This design was run with a modified .lib file in place of the original IHP SG13G2 PDK's. Gate delays, capacitances and power were changed (see the excerpt below), so these are not the results of the original IHP SG13G2. The PDK's .lef, .gds and wire RC files are unchanged.

$ cat config.mk
export PLATFORM = ihp-sg13g2
export DESIGN_NAME = flash_access_arbiter
export DESIGN_NICKNAME = d
export VERILOG_FILES = /design/src/rtl/flash_ctrl_pkg.sv /design/src/rtl/flash_bus_cycle.sv /design/src/rtl/flash_access_arbiter.sv
export SDC_FILE = /design/constraint.sdc
export NUM_CORES = 1
export LEC_CHECK = 0
export BUFFER_PORTS_ARGS = -buffer_cell sg13g2_buf_4
export CAP_MARGIN = 40
export CELL_PAD_IN_SITES_DETAIL_PLACEMENT = 0
export CELL_PAD_IN_SITES_GLOBAL_PLACEMENT = 1
export CORE_MARGIN = 25
export CORE_UTILIZATION = 49
export CTS_CLUSTER_SIZE = 5
export DETAILED_ROUTE_END_ITERATION = 12
export LIB_FILES = /design/modified/sg13g2_stdcell_typ_1p20V_25C.lib
export PLACE_DENSITY = 0.87
export SLEW_MARGIN = 40
export SYNTH_ARGS = -nofsm -noshare
export SYNTH_HDL_FRONTEND = slang
export SYNTH_SLANG_ARGS = --single-unit
$ cat constraint.sdc
create_clock -name clock_input -period 4.7 [get_ports clock_input]
set_input_delay 0.705 -clock clock_input [delete_from_list [all_inputs] [get_ports clock_input]]
set_output_delay 0.705 -clock clock_input [all_outputs]
set_load 0.02 [all_outputs]
$ cat src/rtl/flash_ctrl_pkg.sv
// ============================================================================
// Module   : flash_ctrl_pkg
// Brief    : Shared FSM states, command encodings and flash command sequences.
// Revision : 1.0 - initial release
// ============================================================================
`default_nettype none

package flash_ctrl_pkg;

  typedef enum logic [2:0] {
    IDLE      = 3'd0,
    SETUP     = 3'd1,
    STROBE    = 3'd2,
    HOLD      = 3'd3,
    NEXT      = 3'd4,
    WAIT_DONE = 3'd5,
    RESP      = 3'd6
  } fsm_state_e;

  typedef enum logic [1:0] {
    OP_READ  = 2'd0,
    OP_PROG  = 2'd1,
    OP_ERASE = 2'd2
  } op_e;

  localparam logic [21:0] UNLOCK_ADDR_1 = 22'h000555;
  localparam logic [21:0] UNLOCK_ADDR_2 = 22'h0002AA;
  localparam logic [15:0] CODE_AA       = 16'h00AA;
  localparam logic [15:0] CODE_55       = 16'h0055;
  localparam logic [15:0] CODE_A0       = 16'h00A0;
  localparam logic [15:0] CODE_80       = 16'h0080;
  localparam logic [15:0] CODE_30       = 16'h0030;

  function automatic logic [2:0] seq_len(input op_e op);
    case (op)
      OP_PROG:  return 3'd4;
      OP_ERASE: return 3'd6;
      default:  return 3'd1;
    endcase
  endfunction

  // The final bus cycle of every sequence targets the requester's own address.
  function automatic logic [21:0] seq_addr(input op_e op, input logic [2:0] step,
                                           input logic [21:0] addr);
    if (op == OP_READ || step == seq_len(op) - 3'd1) return addr;
    if (step == 3'd1 || step == 3'd4) return UNLOCK_ADDR_2;
    return UNLOCK_ADDR_1;
  endfunction

  function automatic logic [15:0] seq_data(input op_e op, input logic [2:0] step,
                                           input logic [15:0] wdata);
    if (op == OP_PROG) begin
      case (step)
        3'd0:    return CODE_AA;
        3'd1:    return CODE_55;
        3'd2:    return CODE_A0;
        default: return wdata;
      endcase
    end else if (op == OP_ERASE) begin
      case (step)
        3'd0, 3'd3: return CODE_AA;
        3'd1, 3'd4: return CODE_55;
        3'd2:       return CODE_80;
        default:    return CODE_30;
      endcase
    end
    return wdata;
  endfunction

endpackage

`default_nettype wire

$ cat src/rtl/flash_bus_cycle.sv
// ============================================================================
// Module   : flash_bus_cycle
// Brief    : One SETUP/STROBE/HOLD flash bus cycle per start pulse; done pulses in HOLD.
// Revision : 1.0 - initial release
// ============================================================================
`default_nettype none

module flash_bus_cycle
  import flash_ctrl_pkg::*;
#(
  parameter int unsigned STROBE_CYCLES = 4
) (
  input  logic        clk_i,
  input  logic        rst_i,
  input  logic        start_i,
  input  logic        write_i,
  input  logic [21:0] addr_i,
  input  logic [15:0] data_i,
  input  logic [15:0] dq_i,
  output logic        done_o,
  output logic [15:0] rdata_o,
  output logic        ce_n_o,
  output logic        oe_n_o,
  output logic        we_n_o,
  output logic [21:0] addr_o,
  output logic [15:0] dq_o,
  output logic        dq_oe_o
);

  localparam logic [7:0] LAST_STROBE = 8'(STROBE_CYCLES - 1);

  fsm_state_e  phase_q, phase_d;
  logic [7:0]  cnt_q, cnt_d;
  logic        write_q;
  logic        w_write;
  logic        ce_n_q, oe_n_q, we_n_q, dq_oe_q;
  logic [21:0] addr_q;
  logic [15:0] dq_q, rdata_q;

  always_comb begin
    phase_d = phase_q;
    cnt_d   = cnt_q;
    case (phase_q)
      IDLE:    if (start_i) begin phase_d = SETUP; cnt_d = '0; end
      SETUP:   phase_d = STROBE;
      STROBE:  if (cnt_q == LAST_STROBE) begin phase_d = HOLD; cnt_d = '0; end
               else cnt_d = cnt_q + 8'd1;
      default: phase_d = IDLE;
    endcase
  end

  // Pin outputs are registered from the next phase so they line up with it.
  assign w_write = (phase_q == IDLE) ? write_i : write_q;
  assign done_o  = (phase_q == HOLD);

  always_ff @(posedge clk_i) begin
    if (rst_i) begin
      phase_q <= IDLE;
      cnt_q   <= '0;
      write_q <= 1'b0;
      ce_n_q  <= 1'b1;
      oe_n_q  <= 1'b1;
      we_n_q  <= 1'b1;
      dq_oe_q <= 1'b0;
      addr_q  <= '0;
      dq_q    <= '0;
      rdata_q <= '0;
    end else begin
      phase_q <= phase_d;
      cnt_q   <= cnt_d;
      if (phase_q == IDLE && start_i) begin
        write_q <= write_i;
        addr_q  <= addr_i;
        dq_q    <= data_i;
      end
      ce_n_q  <= !(phase_d == SETUP || phase_d == STROBE);
      oe_n_q  <= !(phase_d == STROBE && !w_write);
      we_n_q  <= !(phase_d == STROBE && w_write);
      dq_oe_q <= w_write && (phase_d == SETUP || phase_d == STROBE || phase_d == HOLD);
      if (phase_q == STROBE && cnt_q == LAST_STROBE && !write_q) rdata_q <= dq_i;
    end
  end

  assign ce_n_o  = ce_n_q;
  assign oe_n_o  = oe_n_q;
  assign we_n_o  = we_n_q;
  assign dq_oe_o = dq_oe_q;
  assign addr_o  = addr_q;
  assign dq_o    = dq_q;
  assign rdata_o = rdata_q;

endmodule

`default_nettype wire

$ cat src/rtl/flash_access_arbiter.sv
// ============================================================================
// Module   : flash_access_arbiter
// Brief    : Round-robin two-requester NOR flash controller (read/program/erase).
//            Define FLASH_ERASE_EN to enable the sector-erase command sequence.
// Revision : 1.0 - initial release
// ============================================================================
`default_nettype none

module flash_access_arbiter
  import flash_ctrl_pkg::*;
#(
  parameter int unsigned STROBE_CYCLES = 4,
  parameter int unsigned PROG_WAIT     = 1000
) (
  input  logic             clock_input,
  input  logic             reset,
  input  logic [1:0]       req_valid,
  input  logic [1:0]       req_write,
  input  logic [1:0]       req_erase,
  input  logic [1:0][21:0] req_addr,
  input  logic [1:0][15:0] req_wdata,
  output logic [1:0]       req_done,
  output logic [15:0]      rdata,
  output logic             cmd_err,
  output logic             busy,
  output logic             oFLASH_CE_N,
  output logic             oFLASH_OE_N,
  output logic             oFLASH_WE_N,
  output logic [21:0]      oFLASH_A,
  output logic [15:0]      flash_dq_out,
  output logic             flash_dq_oe,
  input  logic [15:0]      flash_dq_in
);

`ifdef FLASH_ERASE_EN
  localparam bit ERASE_EN = 1'b1;
`else
  localparam bit ERASE_EN = 1'b0;
`endif
  localparam logic [15:0] LAST_WAIT = 16'(PROG_WAIT - 1);

  fsm_state_e  state_q, state_d;
  logic [2:0]  step_q, step_d;
  logic [15:0] wait_q, wait_d;
  logic        last_grant_q, gnt_q;
  op_e         op_q;
  logic [21:0] addr_q;
  logic [15:0] wdata_q, rdata_q;
  logic [1:0]  done_q;
  logic        err_q, busy_q;

  logic        w_winner, w_gnt, w_start, w_bus_done;
  op_e         w_req_op, w_op, w_bus_op;
  logic [2:0]  w_bus_step;
  logic [21:0] w_bus_base;
  logic [15:0] w_bus_wdata, w_bus_rdata;

  // Both pending: the requester not granted last wins.
  assign w_winner = (req_valid == 2'b11) ? ~last_grant_q : req_valid[1];
  assign w_req_op = req_erase[w_winner] ? OP_ERASE :
                    (req_write[w_winner] ? OP_PROG : OP_READ);
  assign w_gnt    = (state_q == IDLE) ? w_winner : gnt_q;
  assign w_op     = (state_q == IDLE) ? w_req_op : op_q;

  // SETUP at this level spans the whole bus cycle run by flash_bus_cycle.
  always_comb begin
    state_d     = state_q;
    step_d      = step_q;
    wait_d      = wait_q;
    w_start     = 1'b0;
    w_bus_op    = op_q;
    w_bus_step  = step_q;
    w_bus_base  = addr_q;
    w_bus_wdata = wdata_q;
    case (state_q)
      IDLE: begin
        if (|req_valid) begin
          step_d = 3'd0;
          if (w_req_op == OP_ERASE && !ERASE_EN) begin
            state_d = RESP;
          end else begin
            state_d     = SETUP;
            w_start     = 1'b1;
            w_bus_op    = w_req_op;
            w_bus_step  = 3'd0;
            w_bus_base  = req_addr[w_winner];
            w_bus_wdata = req_wdata[w_winner];
          end
        end
      end
      SETUP: begin
        if (w_bus_done) begin
          if (op_q == OP_READ) begin
            state_d = RESP;
          end else if (step_q == seq_len(op_q) - 3'd1) begin
            state_d = WAIT_DONE;
            wait_d  = '0;
          end else begin
            state_d = NEXT;
            step_d  = step_q + 3'd1;
          end
        end
      end
      NEXT: begin
        state_d = SETUP;
        w_start = 1'b1;
      end
      WAIT_DONE: begin
        if (wait_q == LAST_WAIT) state_d = RESP;
        else wait_d = wait_q + 16'd1;
      end
      default: state_d = IDLE;
    endcase
  end

  always_ff @(posedge clock_input) begin
    if (reset) begin
      state_q      <= IDLE;
      step_q       <= '0;
      wait_q       <= '0;
      last_grant_q <= 1'b1;
      gnt_q        <= 1'b0;
      op_q         <= OP_READ;
      addr_q       <= '0;
      wdata_q      <= '0;
      rdata_q      <= '0;
      done_q       <= '0;
      err_q        <= 1'b0;
      busy_q       <= 1'b0;
    end else begin
      state_q <= state_d;
      step_q  <= step_d;
      wait_q  <= wait_d;
      if (state_q == IDLE && |req_valid) begin
        last_grant_q <= w_winner;
        gnt_q        <= w_winner;
        op_q         <= w_req_op;
        addr_q       <= req_addr[w_winner];
        wdata_q      <= req_wdata[w_winner];
      end
      done_q <= (state_d == RESP) ? (2'b01 << w_gnt) : 2'b00;
      err_q  <= (state_d == RESP) && (w_op == OP_ERASE) && !ERASE_EN;
      busy_q <= (state_d != IDLE);
      if (state_d == RESP && w_op == OP_READ) rdata_q <= w_bus_rdata;
    end
  end

  flash_bus_cycle #(
    .STROBE_CYCLES(STROBE_CYCLES)
  ) u_bus (
    .clk_i   (clock_input),
    .rst_i   (reset),
    .start_i (w_start),
    .write_i (w_bus_op != OP_READ),
    .addr_i  (seq_addr(w_bus_op, w_bus_step, w_bus_base)),
    .data_i  (seq_data(w_bus_op, w_bus_step, w_bus_wdata)),
    .dq_i    (flash_dq_in),
    .done_o  (w_bus_done),
    .rdata_o (w_bus_rdata),
    .ce_n_o  (oFLASH_CE_N),
    .oe_n_o  (oFLASH_OE_N),
    .we_n_o  (oFLASH_WE_N),
    .addr_o  (oFLASH_A),
    .dq_o    (flash_dq_out),
    .dq_oe_o (flash_dq_oe)
  );

  assign req_done = done_q;
  assign cmd_err  = err_q;
  assign busy     = busy_q;
  assign rdata    = rdata_q;

endmodule

`default_nettype wire

$ cat ihp-sg13g2_excerpts/config.mk
# Some lines of ihp-sg13g2/config.mk
# A value set with ?= is a default, which the design's own settings replace.
export DONT_USE_CELLS += \
sg13g2_lgcp_1 \
sg13g2_sighold \
sg13g2_slgcp_1 \
sg13g2_dfrbp_2
export CORE_MARGIN ?= 17.5
export PLACE_DENSITY ?= 0.65
export MIN_ROUTING_LAYER    ?= Metal2
export MAX_ROUTING_LAYER    ?= Metal5
$ cat ihp-sg13g2_excerpts/tech.lef
# Some lines of ihp-sg13g2/lef/sg13g2_tech.lef
LAYER Metal2
  TYPE ROUTING ;
  DIRECTION VERTICAL ;
  PITCH 0.48 ;
  WIDTH 0.20 ;
END Metal2
LAYER Metal3
  TYPE ROUTING ;
  DIRECTION HORIZONTAL ;
  PITCH 0.42 ;
  WIDTH 0.20 ;
END Metal3
LAYER Metal4
  TYPE ROUTING ;
  DIRECTION VERTICAL ;
  PITCH 0.48 ;
  WIDTH 0.20 ;
END Metal4
LAYER Metal5
  TYPE ROUTING ;
  DIRECTION HORIZONTAL ;
  PITCH 0.42 ;
  WIDTH 0.20 ;
END Metal5
# Some lines of ihp-sg13g2/lef/sg13g2_stdcell.lef
SITE CoreSite
  CLASS CORE ;
  SIZE 0.48 BY 3.78 ;
END CoreSite
$ cat ihp-sg13g2_excerpts/setRC.tcl
# Some lines of ihp-sg13g2/setRC.tcl
# kohm/um and pF/um, for estimates until the routed wires are extracted.
set_layer_rc -layer Metal2 -resistance 2.53519E-03 -capacitance 1.69121E-04
set_layer_rc -layer Metal3 -resistance 1.54329E-03 -capacitance 1.82832E-04
set_layer_rc -layer Metal4 -resistance 6.31424E-04 -capacitance 1.66454E-04
set_layer_rc -layer Metal5 -resistance 6.84051E-04 -capacitance 8.57431E-05
set_wire_rc -signal -resistance 2.07259E-03 -capacitance 1.73072E-04
set_wire_rc -clock -resistance 2.48603E-03 -capacitance 1.44812E-04
$ cat ihp-sg13g2_excerpts/modified/cells.lib
/* Modified .lib (not the original IHP SG13G2 values) */
/* Excerpt of the modified library that the flow read. It holds, for a selection of cell families,
   the type with the most total area after synthesis (run 1). It also covers part of the worst setup
   path after synthesis (run 1). Some of that path's arcs have their delay table, with only the
   index points near the path's slews and loads. Of an arc's conditions, only those that set its
   delay on the path are kept. The other tables are samples, cut to their first index points.
   Everything else is left out. */
/* /design/modified/sg13g2_stdcell_typ_1p20V_25C.lib (modified) */
library (sg13g2_stdcell_typ_1p20V_25C) {
  delay_model : table_lookup;
  capacitive_load_unit (1,pf);
  leakage_power_unit : "1pW";
  time_unit : "1ns";
  voltage_unit : "1V";
  input_threshold_pct_fall : 50;
  input_threshold_pct_rise : 50;
  nom_voltage : 1.2;
  output_threshold_pct_fall : 50;
  output_threshold_pct_rise : 50;
  slew_lower_threshold_pct_fall : 20;
  slew_lower_threshold_pct_rise : 20;
  slew_upper_threshold_pct_fall : 80;
  slew_upper_threshold_pct_rise : 80;
  power_lut_template (POWER_7x7ds1) {
    variable_1 : input_transition_time;
    variable_2 : total_output_net_capacitance;
  }
  lu_table_template (TIMING_DELAY_7x7ds1) {
    variable_1 : input_net_transition;
    variable_2 : total_output_net_capacitance;
  }
  power_lut_template (passive_POWER_7x1ds1) {
    variable_1 : input_transition_time;
  }
  cell (sg13g2_a21oi_1) {
    area : 9.072;
    cell_leakage_power : 239.257;
    pin (Y) {
      direction : "output";
      function : "!((A1*A2)+B1)";
    }
    pin (A1) {
      direction : "input";
      capacitance : 0.00337559;
    }
    pin (A2) {
      direction : "input";
      capacitance : 0.00341543;
    }
    pin (B1) {
      direction : "input";
      capacitance : 0.00322368;
    }
  }
  cell (sg13g2_a221oi_1) {
    area : 14.5152;
    pin (Y) {
      direction : "output";
      function : "!((A1*A2)+(B1*B2)+C1)";
      timing () {
        related_pin : "A2";
        timing_sense : negative_unate;
        timing_type : combinational;
        when : "(A1 * B1 * !B2 * !C1)";
        cell_rise (TIMING_DELAY_7x7ds1) {
          index_1 ("0.0186, 0.0966, 0.174");
          index_2 ("0.001, 0.0234");
          values ( \
            "0.161325, 0.432859", \
            "0.202488, 0.475732", \
            "0.230452, 0.507582" \
          );
        }
      }
    }
    pin (A1) {
      direction : "input";
      capacitance : 0.00332254;
    }
    pin (A2) {
      direction : "input";
      capacitance : 0.00336277;
    }
    pin (B1) {
      direction : "input";
      capacitance : 0.00327547;
    }
    pin (B2) {
      direction : "input";
      capacitance : 0.00338306;
    }
    pin (C1) {
      direction : "input";
      capacitance : 0.00319861;
    }
  }
  cell (sg13g2_and2_1) {
    area : 9.072;
    cell_leakage_power : 194.03;
    pin (X) {
      direction : "output";
      function : "(A*B)";
      timing () {
        related_pin : "A";
        timing_sense : positive_unate;
        timing_type : combinational;
        cell_rise (TIMING_DELAY_7x7ds1) {
          index_1 ("0.0186, 0.0966");
          index_2 ("0.001, 0.0234");
          values ( \
            "0.0934795, 0.190466", \
            "0.138867, 0.237225" \
          );
        }
      }
    }
    pin (A) {
      direction : "input";
      capacitance : 0.00226288;
    }
    pin (B) {
      direction : "input";
      capacitance : 0.00225715;
    }
  }
  cell (sg13g2_buf_1) {
    area : 7.2576;
    cell_leakage_power : 248.213;
    pin (X) {
      direction : "output";
      function : "A";
    }
    pin (A) {
      direction : "input";
      capacitance : 0.00217285;
    }
  }
  cell (sg13g2_buf_16) {
    area : 45.36;
    pin (X) {
      direction : "output";
      function : "A";
      timing () {
        related_pin : "A";
        timing_sense : positive_unate;
        timing_type : combinational;
        cell_fall (TIMING_DELAY_7x7ds1) {
          index_1 ("0.0186, 0.0966");
          index_2 ("0.001, 0.3744");
          values ( \
            "0.106678, 0.218956", \
            "0.169265, 0.283731" \
          );
        }
      }
    }
    pin (A) {
      direction : "input";
      capacitance : 0.0163679;
    }
  }
  cell (sg13g2_dfrbpq_1) {
    area : 48.9888;
    cell_leakage_power : 714.722;
    pin (Q) {
      direction : "output";
      function : "IQ";
      timing () {
        related_pin : "CLK";
        timing_sense : non_unate;
        timing_type : rising_edge;
        cell_rise (TIMING_DELAY_7x7ds1) {
          index_1 ("0.0186, 0.0966");
          index_2 ("0.001, 0.0234");
          values ( \
            "0.268857, 0.381076", \
            "0.333479, 0.446687" \
          );
        }
      }
    }
    pin (CLK) {
      direction : "input";
      capacitance : 0.00235423;
      internal_power () {
        rise_power (passive_POWER_7x1ds1) {
          index_1 ("0.0186, 0.0966");
          values ( \
            "0.0163493, 0.0157775" \
          );
        }
      }
    }
    pin (D) {
      direction : "input";
      capacitance : 0.00120668;
    }
    pin (RESET_B) {
      direction : "input";
      capacitance : 0.00432366;
    }
    ff (IQ,IQN) {
      clear : "RESET_B'";
      clocked_on : "CLK";
      next_state : "D";
    }
  }
  cell (sg13g2_inv_1) {
    area : 5.4432;
    cell_leakage_power : 81.9042;
    pin (Y) {
      direction : "output";
      function : "!(A)";
      timing () {
        related_pin : "A";
        timing_sense : negative_unate;
        timing_type : combinational;
        cell_rise (TIMING_DELAY_7x7ds1) {
          index_1 ("0.0186, 0.0966, 0.174");
          index_2 ("0.001, 0.0234");
          values ( \
            "0.0211816, 0.0874438", \
            "0.0410284, 0.1312", \
            "0.0509431, 0.165861" \
          );
        }
      }
    }
    pin (A) {
      direction : "input";
      capacitance : 0.00249468;
    }
  }
  cell (sg13g2_mux2_1) {
    area : 18.144;
    cell_leakage_power : 448.337;
    pin (X) {
      direction : "output";
      function : "(!S*A0)+(S*A1)";
      timing () {
        related_pin : "S";
        timing_sense : negative_unate;
        timing_type : combinational;
        when : "(A0 * !A1)";
        cell_rise (TIMING_DELAY_7x7ds1) {
          index_1 ("0.0186, 0.0966");
          index_2 ("0.001, 0.0234");
          values ( \
            "0.12134, 0.194044", \
            "0.156306, 0.229119" \
          );
        }
      }
      internal_power () {
        related_pin : "S";
        rise_power (POWER_7x7ds1) {
          index_1 ("0.0186, 0.0966, 0.174");
          index_2 ("0.001, 0.0234, 0.039");
          values ( \
            "0.0135244, 0.0140915, 0.0141325", \
            "0.0133883, 0.0139266, 0.0140136", \
            "0.0133418, 0.0137746, 0.0138664" \
          );
        }
      }
    }
    pin (A0) {
      direction : "input";
      capacitance : 0.00305861;
    }
    pin (A1) {
      direction : "input";
      capacitance : 0.00317307;
    }
    pin (S) {
      direction : "input";
      capacitance : 0.00555534;
    }
  }
  cell (sg13g2_nand2_1) {
    area : 7.2576;
    cell_leakage_power : 98.3072;
    pin (Y) {
      direction : "output";
      function : "!(A*B)";
      timing () {
        related_pin : "A";
        timing_sense : negative_unate;
        timing_type : combinational;
        cell_rise (TIMING_DELAY_7x7ds1) {
          index_1 ("0.0186, 0.0966, 0.174");
          index_2 ("0.001, 0.0234");
          values ( \
            "0.0233995, 0.0894661", \
            "0.0450168, 0.133398", \
            "0.0558047, 0.168207" \
          );
        }
      }
    }
    pin (A) {
      direction : "input";
      capacitance : 0.0031168;
    }
    pin (B) {
      direction : "input";
      capacitance : 0.00321637;
    }
  }
  cell (sg13g2_nor2_1) {
    area : 7.2576;
    cell_leakage_power : 188.236;
    pin (Y) {
      direction : "output";
      function : "!(A+B)";
      internal_power () {
        related_pin : "B";
        rise_power (POWER_7x7ds1) {
          index_1 ("0.0186, 0.0966");
          index_2 ("0.001, 0.0234, 0.039");
          values ( \
            "0.00283408, 0.00336417, 0.00336735", \
            "0.00272824, 0.0030428, 0.00308786" \
          );
        }
      }
    }
    pin (A) {
      direction : "input";
      capacitance : 0.00231092;
    }
    pin (B) {
      direction : "input";
      capacitance : 0.00221849;
    }
  }
  cell (sg13g2_nor2_2) {
    area : 10.8864;
    pin (Y) {
      direction : "output";
      function : "!(A+B)";
      timing () {
        related_pin : "A";
        timing_sense : negative_unate;
        timing_type : combinational;
        cell_fall (TIMING_DELAY_7x7ds1) {
          index_1 ("0.174, 0.3294, 0.6408");
          index_2 ("0.001, 0.0234, 0.039");
          values ( \
            "0.0775993, 0.147339, 0.180912", \
            "0.101038, 0.197462, 0.241985", \
            "0.132546, 0.268767, 0.331677" \
          );
        }
      }
    }
    pin (A) {
      direction : "input";
      capacitance : 0.00441052;
    }
    pin (B) {
      direction : "input";
      capacitance : 0.00425928;
    }
  }
  cell (sg13g2_o21ai_1) {
    area : 9.072;
    cell_leakage_power : 195.026;
    pin (Y) {
      direction : "output";
      function : "!((A1+A2)*B1)";
      timing () {
        related_pin : "A1";
        timing_sense : negative_unate;
        timing_type : combinational;
        cell_rise (TIMING_DELAY_7x7ds1) {
          index_1 ("0.0186, 0.0966, 0.174");
          index_2 ("0.001, 0.0234");
          values ( \
            "0.0795414, 0.266116", \
            "0.113464, 0.304678", \
            "0.135522, 0.33768" \
          );
        }
      }
    }
    pin (A1) {
      direction : "input";
      capacitance : 0.00262981;
    }
    pin (A2) {
      direction : "input";
      capacitance : 0.00260567;
    }
    pin (B1) {
      direction : "input";
      capacitance : 0.00250351;
    }
  }
  cell (sg13g2_or3_1) {
    area : 12.7008;
    cell_leakage_power : 238.969;
    pin (X) {
      direction : "output";
      function : "(A+B+C)";
      timing () {
        related_pin : "A";
        timing_sense : positive_unate;
        timing_type : combinational;
        cell_rise (TIMING_DELAY_7x7ds1) {
          index_1 ("0.0186, 0.0966");
          index_2 ("0.001, 0.0234, 0.039");
          values ( \
            "0.0703665, 0.144095, 0.191739", \
            "0.114932, 0.18909, 0.23669" \
          );
        }
      }
    }
    pin (A) {
      direction : "input";
      capacitance : 0.00272394;
    }
    pin (B) {
      direction : "input";
      capacitance : 0.00265401;
    }
    pin (C) {
      direction : "input";
      capacitance : 0.00252323;
    }
  }
  cell (sg13g2_tiehi) {
    area : 7.2576;
    cell_leakage_power : 121.939;
    pin (L_HI) {
      direction : "output";
      function : "1";
    }
  }
  cell (sg13g2_xor2_1) {
    area : 14.5152;
    cell_leakage_power : 221.78;
    pin (X) {
      direction : "output";
      function : "(A^B)";
      timing () {
        related_pin : "A";
        timing_sense : non_unate;
        timing_type : combinational;
        cell_rise (TIMING_DELAY_7x7ds1) {
          index_1 ("0.0186, 0.0966");
          index_2 ("0.001, 0.0234, 0.039");
          values ( \
            "0.0910256, 0.295534, 0.435601", \
            "0.135376, 0.346839, 0.487362" \
          );
        }
      }
    }
    pin (A) {
      direction : "input";
      capacitance : 0.00436641;
    }
    pin (B) {
      direction : "input";
      capacitance : 0.00390306;
    }
  }
}
# results with the modified .lib
=== After elaboration in Yosys (flattened, before gate mapping) ===
Cells that the tools add are included.

* Bits in registers: 154
* Output and inout port bits: 62

* Add/subtract/negate cells: 5
* Magnitude comparators: 1
* Equality and inequality tests: 32
* Shift-type cells: 1
* Muxes and demuxes: 71
* Bitwise operators: 2
* Reduce and logical (&&, ||, !) cells: 36

{| class="wikitable"
|+ Operators by type and width
! cell !! number
|-
| 2-to-1 mux 22 bit || 9
|-
| 2-to-1 mux 16 bit || 12
|-
| 2-to-1 mux 3 bit || 16
|-
| case mux 16 bit (3 select lines) || 1
|-
| case mux 16 bit (2 select lines) || 1
|-
| case mux 8 bit (3 select lines) || 1
|-
| equality test 3 x 2 -> 1 bit (second input constant) || 6
|-
| case mux 3 bit (2 select lines) || 3
|-
| adder 16 x 1 -> 16 bit (second input constant) || 1
|-
| equality test 16 x 10 -> 1 bit (second input constant) || 1
|-
| 2-to-1 mux 1 bit || 16
|-
| 2-to-1 mux 8 bit || 2
|-
| case mux 8 bit (2 select lines) || 1
|-
| equality test 3 x 1 -> 1 bit (second input constant) || 4
|-
| equality test 3 bit (second input constant) || 4
|-
| 2-to-1 mux 2 bit || 6
|-
| case mux 3 bit (4 select lines) || 1
|-
| equality test 2 bit (second input constant) || 5
|-
| AND reduction 5 bit || 2
|-
| logical AND 1 bit || 9
|-
| logical NOT 3 bit || 3
|-
| case mux 3 bit (3 select lines) || 1
|-
| adder 8 x 1 -> 8 bit (second input constant) || 1
|-
| equality test 8 x 2 -> 1 bit (second input constant) || 1
|-
| other kinds (17) || 41
|}

=== Longest topological paths before layout ===
Gate-level depths: netlist (run 1).

* Word-level depth: 19
* Mapped depth: 10
* Mapped depth without buffers: 6

=== Cells and area by module ===
Synthesis (run 1) repeated with hierarchy kept, for this count alone.

* Cells, all modules: 1,003
* Area total of the unflattened synthesis: 15,703.3 um^2

{| class="wikitable"
|+ Modules (own cells, without submodules)
! module !! times used !! cells an instance !! area an instance (um^2) !! sequential area each (um^2)
|-
| flash_access_arbiter || 1 || 676 || 10,008.0 || 4,115.1
|-
| flash_bus_cycle || 1 || 327 || 5,695.3 || 3,380.2
|}

=== Worst setup path before layout (run 1) ===
No wires, ideal clock.

* Path kind: in2reg
* Start: in req_valid[1]
* End: reg rdata_q[10] (netlist: rdata[10])
* Arrival: 2.221 ns
* Required time: 4.496 ns
* Path slack: 2.275 ns
* Cell stages on the path: 9
* Buffers on the path: 4
* Cell sequence: buf_4 -> and2_1 -> buf_4 -> mux2_1 -> a221oi_1 -> nor2_2 -> buf_8 -> buf_16 -> mux2_1

* Longest elaborated chain between the ends: 12
* Elaborated cells between the ends (all ways): 17

{| class="wikitable"
|+ Ends and longest elaborated chain
! what !! RTL line !! source
|-
| start: declaration || flash_access_arbiter.sv:17 || <nowiki>input logic [1:0] req_valid,</nowiki>
|-
| equality test 2 bit || flash_access_arbiter.sv:59 || <nowiki>assign w_winner = (req_valid == 2'b11) ? ~last_grant_q : req_valid[1];</nowiki>
|-
| 2-to-1 mux 1 bit || flash_access_arbiter.sv:59 ||
|-
| 2-to-1 mux 1 bit (implied by the code) (2 in a row) || flash_access_arbiter.sv:61 || <nowiki>(req_write[w_winner] ? OP_PROG : OP_READ);</nowiki>
|-
| 2-to-1 mux 1 bit || flash_access_arbiter.sv:61 ||
|-
| 2-to-1 mux 2 bit || flash_access_arbiter.sv:60 || <nowiki>assign w_req_op = req_erase[w_winner] ? OP_ERASE :</nowiki>
|-
| equality test 2 bit || flash_access_arbiter.sv:79 || <nowiki>if (w_req_op == OP_ERASE && !ERASE_EN) begin</nowiki>
|-
| 2-to-1 mux 3 bit || flash_access_arbiter.sv:79 ||
|-
| 2-to-1 mux 3 bit || flash_access_arbiter.sv:77 || <nowiki>if (|req_valid) begin</nowiki>
|-
| case mux 3 bit (4 select lines) || flash_access_arbiter.sv:75 || <nowiki>case (state_q)</nowiki>
|-
| equality test 3 bit || flash_access_arbiter.sv:144 || <nowiki>if (state_d == RESP && w_op == OP_READ) rdata_q <= w_bus_rdata;</nowiki>
|-
| logical AND 1 bit (*) || flash_access_arbiter.sv:144 ||
|-
| end signal: assignment || flash_access_arbiter.sv:144 ||
|-
| end: declaration || flash_access_arbiter.sv:48 || <nowiki>logic [15:0] wdata_q, rdata_q;</nowiki>
|}

Mark *: on every way between the ends. The rest lies on a longest branch, timed or not. The select of a mux whose other input is x is not followed.
A chain may end at the register's enable or synchronous reset.

=== Cells and area after synthesis (run 1), for the excerpt's cell types ===
{| class="wikitable"
|+ Cells by type
! cell !! number !! area of all instances (um^2)
|-
| dfrbpq_1 || 153 || 7,495.3
|-
| mux2_1 || 84 || 1,524.1
|-
| nor2_1 || 114 || 827.4
|-
| a21oi_1 || 87 || 789.3
|-
| nand2_1 || 83 || 602.4
|-
| o21ai_1 || 50 || 453.6
|-
| buf_1 || 42 || 304.8
|-
| and2_1 || 22 || 199.6
|-
| or3_1 || 15 || 190.5
|-
| xor2_1 || 4 || 58.1
|-
| inv_1 || 9 || 49.0
|-
| buf_16 || 1 || 45.4
|-
| a221oi_1 || 3 || 43.5
|-
| nor2_2 || 1 || 10.9
|-
| tiehi || 1 || 7.3
|-
| other types (20) || 230 || 2,416.5
|-
| total || 899 || 15,017.5
|}

=== Worst setup path after synthesis (run 1), arc by arc ===
No wires, ideal clock.

* Path kind: in2reg
* Input arrival: 0.7050 ns

{| class="wikitable"
|+ Arc by arc
! cell !! timing arc !! transitions !! input slew (ns) !! output load (pF) !! arc delay (ns) !! output arrival (ns)
|-
| buf_4 || A to X || rise to rise || 0.0000 || 0.0190 || 0.1277 || 0.8327
|-
| and2_1 || A to X || rise to rise || 0.0601 || 0.0037 || 0.1294 || 0.9622
|-
| buf_4 || A to X || rise to rise || 0.0430 || 0.0144 || 0.1604 || 1.1225
|-
| mux2_1 || S to X || rise to fall || 0.0555 || 0.0101 || 0.1902 || 1.3128
|-
| a221oi_1 || A2 to Y || fall to rise || 0.0575 || 0.0112 || 0.3062 || 1.6190
|-
| nor2_2 || A to Y || rise to fall || 0.2846 || 0.0081 || 0.1224 || 1.7413
|-
| buf_8 || A to X || fall to fall || 0.0846 || 0.0491 || 0.1887 || 1.9300
|-
| buf_16 || A to X || fall to fall || 0.0603 || 0.0550 || 0.1566 || 2.0866
|-
| mux2_1 || S to X || fall to rise || 0.0465 || 0.0012 || 0.1345 || 2.2211
|}

* Arrival: 2.2211 ns
* Required time: 4.4959 ns
* Path slack: 2.2748 ns

# results with the modified .lib
==> results of run 1 <==
[cells by family after synthesis]
group	count (synthesis)	synth area share
AND/OR/NAND/NOR	407	0.232
AO/OA/AOI/OAI	156	0.0982
flip-flops	153	0.499
buffers and inverters	92	0.0625
multiplexers	84	0.101
XOR/XNOR	6	0.00580
other	1	0.000483
[metrics by stage]
stage,area [um2],hold WS (ps),setup slack [ps],std cells,util
floorplan,16100,448,2270,1051,-
global placement,18100,445,1300,1201,0.610
detailed placement,18100,451,1210,1201,0.610
CTS,19600,253,1660,1257,0.662
global route,19600,244,1420,1257,0.662
finish,19600,294,1670,1257,0.662
[state kept, by name (all words and copies together), names as in the netlist, 3 cells and up]
signal	count
addr_q	22
wait_q	16
u_bus.rdata_o	16
rdata	16
u_bus.dq_o	16
state_q	3
wdata_q	16
u_bus.cnt_q	8
u_bus.addr_o	22
step_q	3
[layout by cell type (no fill, tap or decap), types with 2 or more instances in the layout]
cell / n
a21o_1: 8
a21oi_1: 87
a221oi_1: 3
a22oi_1: 8
and2_1: 22
and4_1: 4
buf_1: 72
buf_16: 16
buf_4: 161
buf_8: 33
dfrbpq_1: 153
inv_1: 16
mux2_1: 84
nand2_1: 83
nand2b_1: 11
nand3_1: 36
nand3b_1: 5
nand4_1: 8
nor2_1: 114
nor2b_1: 45
nor3_1: 46
nor4_1: 4
o21ai_1: 50
or2_1: 5
or3_1: 15
or4_1: 4
tiehi: 153
xnor2_1: 2
xor2_1: 4
[final cells by class]
class                      count  area [um2]  area share
clock buffer                  49        1500      0.0766
multi-input combinational    653        6580       0.335
tie                          153        1110      0.0566
sequential                   153        7500       0.382
clock inverter                 7        38.1     0.00194
inverter                       9        49.0     0.00250
timing repair buffer         233        2860       0.146
[report_power, final]
part | switching [uW] | total [uW] | internal, uW
Sequential | 45.6 | 2870 | 2830
Clock | 423 | 1910 | 1480
Combinational | 299 | 653 | 354
Total | 767 | 5430 | 4660
[layer usage]
metal	share of wire	track usage	wire (um)
Metal2	0.55	0.206	17100
Metal3	0.44	0.131	13700
Metal4	0.010	0	323
Metal5	0	0	0
[path summary, 6_finish.rpt]
check                                      from                            end  slack (ps)  depth (start not counted)
setup / recovery      last_grant_q$_SDFFE_PP1P_  u_bus.addr_o[15]$_SDFFE_PP0P_        1670                          9
setup reg to reg      last_grant_q$_SDFFE_PP1P_  u_bus.addr_o[15]$_SDFFE_PP0P_        1670                          9
hold / removal                   flash_dq_in[9]  u_bus.rdata_o[9]$_SDFFE_PP0P_         290                          3
hold reg to reg   u_bus.addr_o[16]$_SDFFE_PP0P_  u_bus.addr_o[16]$_SDFFE_PP0P_         460                          2
[worst max-delay path, stage by stage (launching register included)]
cell and delay [ps]:
dfrbpq_1 350, nand2_2 80, and2_1 330, buf_1 450, buf_1 490, buf_1 550, mux2_1 270, and2_1 110
a21oi_1 90, o21ai_1 90
==> impl_results.rst, run 1 <==
.. list-table::
   :header-rows: 1

   * - Metric
     - Value
   * - Clock skew after layout
     - 8.40 ps
   * - Worst EP required
     - 5160 ps
   * - Number of rows created at floorplan
     - 45
   * - Failing checks
     - fanout limit
   * - Avg Vias per Cell
     - 5.44
   * - Number of design-rule violations left by the first detailed-router iteration
     - 329
   * - Max IR drop VDD
     - 0.00808 V
   * - Clock latency on the worst-skew pair
     - 670 ps
   * - Pre-antenna DRT Iters
     - 4
   * - Category of the worst setup path launch point
     - flip-flop
   * - Core region area
     - 0.0296 mm2
   * - Clock tree from TritonCTS
     - done
   * - Count of mapped cells out of synthesis
     - 899
   * - Warnings, synthesis
     - 1
   * - Fin Setup TNS
     - 0 ps
   * - Part of the Yosys area used for sequential elements
     - 0.499
   * - DRT antenna net count
     - 0
   * - Final weighted congestion in routability-driven placement
     - 0.541
   * - Via count of the first global-routing pass
     - 7307
   * - CTS Buffer Depth
     - 3
   * - Wire length per cell
     - 24.8 um
   * - PnR Total Power
     - 5430 uW
   * - Primary flip-flop cell chosen by synthesis mapping
     - dfrbpq_1
   * - Power density cells
     - 277 mW/mm2
   * - Total I/O pin count
     - 162
   * - Largest net degree at the start of global routing
     - 17
   * - Area Growth Syn to Fin
     - 30.7%
   * - # DRC
     - 0
   * - Area of the die
     - 0.0507 mm2
   * - Max-fanout violation count
     - 1
   * - Number of maximum-capacitance violations
     - 0
   * - Hold-fix buffers, CTS
     - 0
   * - Routed wire length
     - 31100 um
   * - Top cell type by total area after synthesis
     - dfrbpq_1
   * - Final-layout fill cell count
     - 1447
   * - Resized Gates After CTS
     - 0
   * - Yosys reg bits
     - 153
   * - Setup-failing EPs final
     - 0
   * - Cell with the most instances after synthesis
     - dfrbpq_1
   * - Top cells by area, synth
     - dfrbpq_1, mux2_1, nor2_1
   * - Half-perimeter wire length after detailed placement
     - 24400 um
   * - Class of the most critical hold timing path
     - in2reg
   * - Die span in y
     - 225 um
   * - Leakage power
     - 1.54 uW
   * - Master cell of the clock root buffer
     - buf_8
   * - Run status
     - finished, violations left
   * - Layout cell share with drive strength beyond 1
     - 0.170
   * - Worst EP arrival
     - 3490 ps
   * - Effective utilization at floorplan
     - 0.507
   * - GRT Resource Usage Total
     - 0.0822
   * - Quantity of I/O buffers inserted on ports
     - 161
   * - Slew Viols, Final
     - 0
   * - Portion of the clock cycle consumed by the worst path in the final layout
     - 0.645
   * - Maximum operating frequency
     - 330 MHz
   * - Proportion of netlist area held by the largest area contributor
     - 0.499
   * - Ant. Diodes
     - 0
   * - Clock Sinks
     - 153
   * - H-tree levels
     - 5
   * - Least-Margin Pin Slew
     - 667 ps
   * - Hold violation total from the final report
     - 0
   * - Maximum fanout encountered on the critical timing path
     - 8
   * - Vias after detailed routing
     - 6840
   * - Most used standard cells in the synthesized netlist
     - dfrbpq_1, nor2_1, a21oi_1
   * - GRT overflow
     - 0
   * - Setup repair after global routing missed its margin
     - false
   * - Initial antenna violation count
     - 0
   * - First-pass GRT wire length
     - 48800 um
   * - Number of buffers inserted by post-CTS setup repair
     - 0
   * - Worst-path clk slew
     - 50 ps
   * - Worst setup path class
     - reg2reg
   * - Number of distinct library cells after synthesis
     - 35
   * - Worst slew slack as a fraction of its limit
     - 0.734
   * - Clock buffer count from CTS
     - 49
   * - Capturing element type of the critical path
     - flip-flop
   * - Tap Count
     - 0
   * - Post-synthesis instance area
     - 0.0150 mm2
   * - Number of nets in the layout
     - 1352
   * - Final critical delay including setup and external delays
     - 3030 ps
   * - Width of the die
     - 225 um
   * - Syn Area/Cell
     - 16.7 um2
Note: power is estimated with default switching activity, not from simulation.
==> run 2: changes to the inputs <==
- ABC_AREA: not set -> 1
- CORE_UTILIZATION: 49 -> 44
- PLACE_DENSITY: 0.87 -> 0.82
- clock period: 4.7 -> 3.1 ns (I/O delays scaled with it)
# results with the modified .lib
==> run 2 against run 1 <==
  * The run still ends with fanout limit unresolved
  * Setup slack lost 1300 ps
  * Count of clock-buffer cells in the layout unchanged
  * Cell count grew 15%
  * First-iteration DRC count shrank 1.8%
  * Sequential share of layout area shrank 0.42 points
  * Synthesized cell count increased by 16%
  * Global-route usage decreased by 0.33 points
  * Clock power grew 52%
  * Critical path depth is 1 higher
  * Largest power group unchanged
  * Sequential power grew 57%
  * Critical path type unchanged
  * Combinational power up 88%
==> impl_results.rst, run 2 <==
.. list-table::
   :header-rows: 1

   * - Metric
     - Value
   * - Run status
     - finished, violations left
   * - Failing checks
     - fanout limit
   * - Register-to-register setup slack
     - 410 ps (-1260 ps)
   * - Proportion of netlist area held by the largest area contributor
     - 0.507 (+0.00777)
   * - Cell with the most instances on the worst path
     - buf_1
   * - Resized Gates After CTS
     - 0 (unchanged)
   * - Vias after detailed routing
     - 7412 (+8.4%)
   * - Number of design-rule violations left by the first detailed-router iteration
     - 323 (-1.8%)
   * - Setup repair after global routing missed its margin
     - false
   * - Max IR drop VDD
     - 0.0104 V (+28%)
   * - Wire length per cell
     - 22.0 um (-11%)
   * - Maximum fanout encountered on the critical timing path
     - 8 (unchanged)
   * - Initial antenna violation count
     - 0 (unchanged)
   * - Least-Margin Pin Slew
     - 429 ps (-239 ps)
   * - Fin Setup TNS
     - 0 ps (unchanged)
   * - Number of maximum-capacitance violations
     - 0 (unchanged)
   * - H-tree levels
     - 5 (unchanged)
   * - Biggest cell delay along the critical path
     - 360 ps (-190 ps)
   * - Master cell of the clock root buffer
     - buf_8
   * - Most used standard cells in the synthesized netlist
     - o21ai_1, nand2_1, dfrbpq_1
   * - Class of the most critical hold timing path
     - in2reg
   * - Worst setup path class
     - reg2reg
   * - DRT antenna net count
     - 0 (unchanged)
   * - Portion of the clock cycle consumed by the worst path in the final layout
     - 0.869 (+0.224)
   * - Leakage power
     - 1.91 uW (+24%)
   * - Reg2reg path depth
     - 10 (+1)
   * - Worst EP required
     - 3560 ps (-1600 ps)
   * - Syn Area/Cell
     - 14.2 um2 (-15%)
   * - Clock latency on the worst-skew pair
     - 690 ps (+20 ps)
   * - GRT overflow
     - 0 (unchanged)
   * - Slew Viols, Final
     - 0 (unchanged)
   * - Post-synthesis instance area
     - 0.0148 mm2 (-1.5%)
   * - Worst r2r dst
     - addr_q[3]$_SDFFE_PP0P_
   * - Critical Path Slowest Stage Cell
     - dfrbpq_1
   * - Clock skew after layout
     - 12.3 ps (+3.89 ps)
   * - Pre-antenna DRT Iters
     - 4 (unchanged)
   * - Wl on Metal2
     - 16600 um (-3.0%)
   * - Clock buffer count from CTS
     - 49 (unchanged)
   * - Ant. Diodes
     - 0 (unchanged)
   * - Capturing element type of the critical path
     - flip-flop
   * - Area of the die
     - 0.0544 mm2 (+7.5%)
   * - Hold-fix buffers, CTS
     - 0 (unchanged)
   * - Number of rows created at floorplan
     - 48 (+6.7%)
   * - Number of distinct library cells after synthesis
     - 27 (-23%)
   * - Clock Sinks
     - 153 (unchanged)
   * - Via count of the first global-routing pass
     - 7700 (+5.4%)
   * - Critical hold path startpoint
     - reset
   * - Count of mapped cells out of synthesis
     - 1044 (+16%)
   * - CTS Buffer Depth
     - 3 (unchanged)
   * - Yosys reg bits
     - 153 (unchanged)
   * - First-pass GRT wire length
     - 49900 um (+2.2%)
   * - Total I/O pin count
     - 162 (unchanged)
   * - Number of buffers inserted by post-CTS setup repair
     - 0 (unchanged)
   * - Cell breakdown of the critical path
     - inv_2 -> nand3_1 -> nor2_2 -> buf_1 -> buf_1 -> buf_1 -> buf_1 -> buf_1 -> o21ai_1 -> a21oi_1
   * - Warnings, synthesis
     - 1 (unchanged)
   * - Core region area
     - 0.0332 mm2 (+12%)
   * - Worst hold path cell count
     - 2 (-1)
   * - Primary flip-flop cell chosen by synthesis mapping
     - dfrbpq_1
   * - Largest net degree at the start of global routing
     - 17 (unchanged)
   * - Worst slew slack as a fraction of its limit
     - 0.829 (+0.0952)
   * - Category of the worst setup path launch point
     - flip-flop
   * - Half-perimeter wire length after detailed placement
     - 25400 um (+3.9%)
   * - CP bufs+invs
     - 6 (+3)
   * - Metal4 WL
     - 414 um (+28%)
   * - Setup-failing EPs final
     - 0 (unchanged)
   * - Number of nets in the layout
     - 1537 (+14%)
   * - Most common cell after layout, fill and taps aside
     - o21ai_1
   * - Power density cells
     - 436 mW/mm2 (+57%)
   * - Tap Count
     - 0 (unchanged)
   * - Crit path max-delay family
     - buffers and inverters
   * - Routed wire length
     - 31700 um (+1.9%)
   * - Maximum operating frequency
     - 371 MHz (+12%)
   * - Worst Hold Margin
     - 74.7 ps (-220 ps)
   * - Clock tree from TritonCTS
     - done
   * - Width of the die
     - 233 um (+3.7%)
   * - Quantity of I/O buffers inserted on ports
     - 161 (unchanged)
   * - Die span in y
     - 233 um (+3.7%)
   * - # DRC
     - 0 (unchanged)
   * - Cell with the most instances after synthesis
     - o21ai_1
   * - Final weighted congestion in routability-driven placement
     - 0.555 (+2.6%)
   * - Avg Vias per Cell
     - 5.14 (-5.5%)
   * - Top cells by area, synth
     - dfrbpq_1, o21ai_1, nand2_1
   * - Top cell type by total area after synthesis
     - dfrbpq_1
   * - Launching point of the worst reg2reg path
     - state_q[1]$_SDFF_PP0_
   * - Part of the Yosys area used for sequential elements
     - 0.507 (+0.00777)
   * - Hold violation total from the final report
     - 0 (unchanged)
   * - Area Growth Syn to Fin
     - 34.2%
   * - Max-fanout violation count
     - 1 (unchanged)
   * - Commonest non-fill, non-tap cells in the layout
     - o21ai_1, buf_4, nand2_1, dfrbpq_1, tiehi
   * - Layout cell share with drive strength beyond 1
     - 0.167 (-0.00312)
   * - Final critical delay including setup and external delays
     - 2690 ps (-336 ps)
   * - Worst Hold End
     - rdata[14]$_SDFFE_PP0P_
   * - Metal3 Wirelength
     - 14700 um (+7.4%)
   * - Effective utilization at floorplan
     - 0.446 (-0.0611)
   * - GRT Resource Usage Total
     - 0.0790 (-0.00326)
   * - Worst-path clk slew
     - 50 ps (about the same)
   * - Worst EP arrival
     - 3150 ps (-340 ps)
run 2: cell count changes in the layout (fill, tap and decap cells not counted), sizes merged, moves of 25 or more:
cell,previous run,this run
inv,16,146
nand2b,11,65
nor2b,46,6
nor2,115,82
mux2,84,0
nand2,84,179
o21ai,50,177
nand3,36,61
run 2: power by group:
part           internal [uW]  total (uW)  switching [uW]
clock network           2250        2900             645
logic                    585        1230             648
registers               4430        4520            89.4
total                   7270        8650            1380
run 2: final cells by class:
cell class,count,area [um2]
inverter,139,775
clock buffer,49,1500
sequential,153,7500
clock inverter,7,38.1
multi-input combinational,686,5910
fill,1883,13300
timing repair buffer,255,3020
tie,153,1110
run 2: through the flow:
| step | setup slack (ps) | utilization | cells | power [uW] | instance area (um2) |
|---|---|---|---|---|---|
| floorplan | 1030 | - | 1196 | 5330 | 15900 |
| global placement | 335 | 0.552 | 1386 | 5810 | 18300 |
| detailed placement | 320 | 0.552 | 1386 | 5820 | 18300 |
| CTS | 392 | 0.598 | 1442 | 8690 | 19900 |
| global route | 113 | 0.598 | 1442 | 8940 | 19900 |
| finish | 407 | 0.598 | 1442 | 8650 | 19900 |
run 2: cell families (layout without fill, tap and decap cells):
group | Yosys count | count (layout) | synth area share
AO/OA/AOI/OAI | 253 | 253 | 0.157
XOR/XNOR | 4 | 4 | 0.00393
buffers and inverters | 204 | 450 | 0.0931
flip-flops | 153 | 153 | 0.507
other | 1 | 153 | 0.000491
AND/OR/NAND/NOR | 429 | 429 | 0.239
run 2: routing by layer:
metal / GRT usage / vias up / part of all wire
Metal1: - / 4105 / -
Metal2: 0.189 / 3234 / 0.52
Metal3: 0.132 / 71 / 0.46
Metal4: 0 / 2 / 0.013
Metal5: 0 / - / 0.000063
run 2: worst reg2reg max path, stage delays in order, from the launching register on:
cell and delay, ps:
dfrbpq_1 360, inv_2 50, nand3_1 170, nor2_2 170
buf_1 320, buf_1 260, buf_1 280, buf_1 320
buf_1 310, o21ai_1 110, a21oi_1 100
run 2: worst max path at each step:
stage | slack [ps] | startpoint | endpoint | cells after the start
5_1_grt | 110 | state_q[1]$_SDFF_PP0_ | addr_q[4]$_SDFFE_PP0P_ | 10
3_5_place_dp | 320 | req_valid[1] | addr_q[4]$_SDFFE_PP0P_ | 10
2_1_floorplan | 1030 | req_valid[0] | u_bus.addr_o[13]$_SDFFE_PP0P_ | 15
4_1_cts | 390 | state_q[1]$_SDFF_PP0_ | addr_q[3]$_SDFFE_PP0P_ | 10
6_report | 410 | state_q[1]$_SDFF_PP0_ | addr_q[3]$_SDFFE_PP0P_ | 10
3_3_place_gp | 330 | req_valid[1] | addr_q[4]$_SDFFE_PP0P_ | 10
==> run 3: changes to the inputs <==
- CELL_PAD_IN_SITES_DETAIL_PLACEMENT: 0 -> 1
- CELL_PAD_IN_SITES_GLOBAL_PLACEMENT: 1 -> 2
- CORE_UTILIZATION: 44 -> 35
- PLACE_DENSITY: 0.82 -> 0.8
# results with the modified .lib
==> run 3 against run 2 <==
  * The flow still finishes with violations (fanout limit)
  * Critical path depth decreased by 1
  * Count of clock-buffer cells in the layout unchanged
  * Final area decreased by 0.31%
  * Setup slack improved by 61 ps
  * Sequential cell count unchanged
  * Cell count decreased by 0.69%
  * Via count decreased by 0.45%
  * Power increased by 0.24%
  * Wire length increased by 9.5%
  * Utilization decreased by 12 points
  * Critical endpoint is now addr_q[12]$_SDFFE_PP0P_
  * Combinational power about the same
  * Critical path type unchanged
==> impl_results.rst, run 3 (synthesis gave the netlist of run 2 again) <==
.. list-table::
   :header-rows: 1

   * - Metric
     - Value
   * - Number of nets in the layout
     - 1527 (-0.65%)
   * - Category of the worst setup path launch point
     - flip-flop
   * - Sequential Area
     - 0.00750 mm2 (unchanged)
   * - Standard cell area after detailed placement
     - 0.0182 mm2 (-0.34%)
   * - Resized Gates After CTS
     - 0 (unchanged)
   * - PnR Total Power
     - 8670 uW (+0.24%)
   * - Wire length per cell
     - 24.2 um (+10%)
   * - Initial antenna violation count
     - 0 (unchanged)
   * - Critical hold path startpoint
     - reset
   * - Final critical delay including setup and external delays
     - 2630 ps (-60.7 ps)
   * - Tap Count
     - 0 (unchanged)
   * - Wl on Metal2
     - 18600 um (+12%)
   * - Worst r2r dst
     - addr_q[12]$_SDFFE_PP0P_
   * - Number of rows created at floorplan
     - 53 (+10%)
   * - Fin Setup TNS
     - 0 ps (unchanged)
   * - Capturing element type of the critical path
     - flip-flop
   * - Layout Utilization
     - 0.482 (-0.116)
   * - Hold-fix buffers, CTS
     - 0 (unchanged)
   * - Worst-path clk slew
     - 50 ps (about the same)
   * - Quantity of I/O buffers inserted on ports
     - 161 (unchanged)
   * - Portion of the clock cycle consumed by the worst path in the final layout
     - 0.849 (-0.0196)
   * - First-pass GRT wire length
     - 54600 um (+9.4%)
   * - Failing checks
     - fanout limit
   * - Reg2reg path depth
     - 9 (-1)
   * - Pre-antenna DRT Iters
     - 4 (unchanged)
   * - Max IR drop VDD
     - 0.00807 V (-22%)
   * - Final weighted congestion in routability-driven placement
     - 0.546 (-1.6%)
   * - Core region area
     - 0.0411 mm2 (+24%)
   * - Leakage power
     - 2.68 uW (+41%)
   * - Slew Viols, Final
     - 0 (unchanged)
   * - Width of the die
     - 256 um (+9.5%)
   * - Register-to-register setup slack
     - 470 ps (+60 ps)
   * - # DRC
     - 0 (unchanged)
   * - CTS Buffer Depth
     - 3 (unchanged)
   * - Die span in y
     - 256 um (+9.5%)
   * - Maximum operating frequency
     - 380 MHz (+2.3%)
   * - Worst slew slack as a fraction of its limit
     - 0.815 (-0.0144)
   * - Routed wire length
     - 34700 um (+9.5%)
   * - Number of design-rule violations left by the first detailed-router iteration
     - 326 (+0.93%)
   * - Clock Sinks
     - 153 (unchanged)
   * - GRT Resource Usage Total
     - 0.0721 (-0.00689)
   * - Worst EP arrival
     - 3090 ps (-60 ps)
   * - Run status
     - finished, violations left
   * - GRT overflow
     - 0 (unchanged)
   * - Setup repair after global routing missed its margin
     - false
   * - Area of the multi-input gates
     - 0.00591 mm2 (unchanged)
   * - Most common cell after layout, fill and taps aside
     - o21ai_1
   * - Max-fanout violation count
     - 1 (unchanged)
   * - Worst Hold End
     - step_q[1]$_SDFFE_PP0P_
   * - Power density cells
     - 438 mW/mm2 (+0.55%)
   * - Via count of the first global-routing pass
     - 8055 (+4.6%)
   * - Setup Slack @ Placement
     - 412 ps (+91.3 ps)
   * - Effective utilization at floorplan
     - 0.360 (-0.0855)
   * - Clock buffer count from CTS
     - 49 (unchanged)
   * - Clock tree from TritonCTS
     - done
   * - Master cell of the clock root buffer
     - buf_8
   * - Largest net degree at the start of global routing
     - 17 (unchanged)
   * - Hold violation total from the final report
     - 0 (unchanged)
   * - Number of maximum-capacitance violations
     - 0 (unchanged)
   * - Vias after detailed routing
     - 7379 (-0.45%)
   * - Metal4 WL
     - 286 um (-31%)
   * - Area of the die
     - 0.0653 mm2 (+20%)
   * - Class of the most critical hold timing path
     - in2reg
   * - Post-Layout Inst Area
     - 0.0198 mm2 (-0.31%)
   * - Commonest non-fill, non-tap cells in the layout
     - o21ai_1, buf_4, nand2_1, dfrbpq_1, tiehi
   * - Avg Vias per Cell
     - 5.15 (+0.25%)
   * - H-tree levels
     - 5 (unchanged)
   * - DRT antenna net count
     - 0 (unchanged)
   * - Worst hold path cell count
     - 2 (unchanged)
   * - Layout cell share with drive strength beyond 1
     - 0.172 (+0.00536)
   * - Total I/O pin count
     - 162 (unchanged)
   * - Ant. Diodes
     - 0 (unchanged)
   * - PnR worst setup slack
     - 467 ps (+60.7 ps)
   * - Maximum fanout encountered on the critical timing path
     - 8 (unchanged)
   * - Clock skew after layout
     - 8.88 ps (-3.42 ps)
   * - Number of buffers inserted by post-CTS setup repair
     - 0 (unchanged)
   * - Area Growth Syn to Fin
     - 33.8%
   * - Clock latency on the worst-skew pair
     - 690 ps (about the same)
   * - Setup-failing EPs final
     - 0 (unchanged)
   * - Worst EP required
     - 3560 ps (about the same)
   * - Launching point of the worst reg2reg path
     - state_q[1]$_SDFF_PP0_
   * - Worst setup path class
     - reg2reg
   * - Half-perimeter wire length after detailed placement
     - 28100 um (+11%)
   * - Least-Margin Pin Slew
     - 465 ps (+36.2 ps)
   * - Metal3 Wirelength
     - 15900 um (+8.1%)
   * - Final-layout fill cell count
     - 2926 (+55%)
run 3: worst max path at each step:
stage               cells after the start  slack, ps                   from                            end
floorplan                              15       1030           req_valid[0]  u_bus.addr_o[13]$_SDFFE_PP0P_
global placement                       15        470           req_valid[0]   u_bus.addr_o[6]$_SDFFE_PP0P_
detailed placement                      9        410           req_valid[1]        addr_q[12]$_SDFFE_PP0P_
CTS                                     9        430  state_q[1]$_SDFF_PP0_        addr_q[12]$_SDFFE_PP0P_
global route                            9        180  state_q[1]$_SDFF_PP0_        addr_q[18]$_SDFFE_PP0P_
finish                                  9        470  state_q[1]$_SDFF_PP0_        addr_q[12]$_SDFFE_PP0P_
run 3: where the power goes:
group	total (uW)	switching [uW]	internal (uW)
logic	1250	668	581
clock network	2900	650	2250
registers	4520	88.4	4430
run 3: worst max-delay path, cell delays in order, from the launching register on:
cell	delay [ps]
dfrbpq_1	360
inv_2	50
nand3_1	170
nor2_2	270
buf_1	340
buf_1	290
buf_1	340
buf_1	360
o21ai_1	120
a21oi_1	110
run 3: layer usage:
metal | share of wire | GRT usage
Metal2 | 0.53 | 0.176
Metal3 | 0.46 | 0.118
Metal4 | 0.0082 | 0
Metal5 | 0 | 0
run 3: area by class of cell:
cell class                 instances  area share
inverter                         139      0.0391
sequential                       153       0.379
clock buffer                      49      0.0760
clock inverter                     7     0.00193
multi-input combinational        686       0.299
tie                              153      0.0561
timing repair buffer             245       0.150
run 3: stage by stage:
step                hold WS, ps  instances
floorplan                   431       1196
global placement            446       1376
detailed placement          451       1376
CTS                        23.4       1432
global route               19.5       1432
finish                     76.3       1432
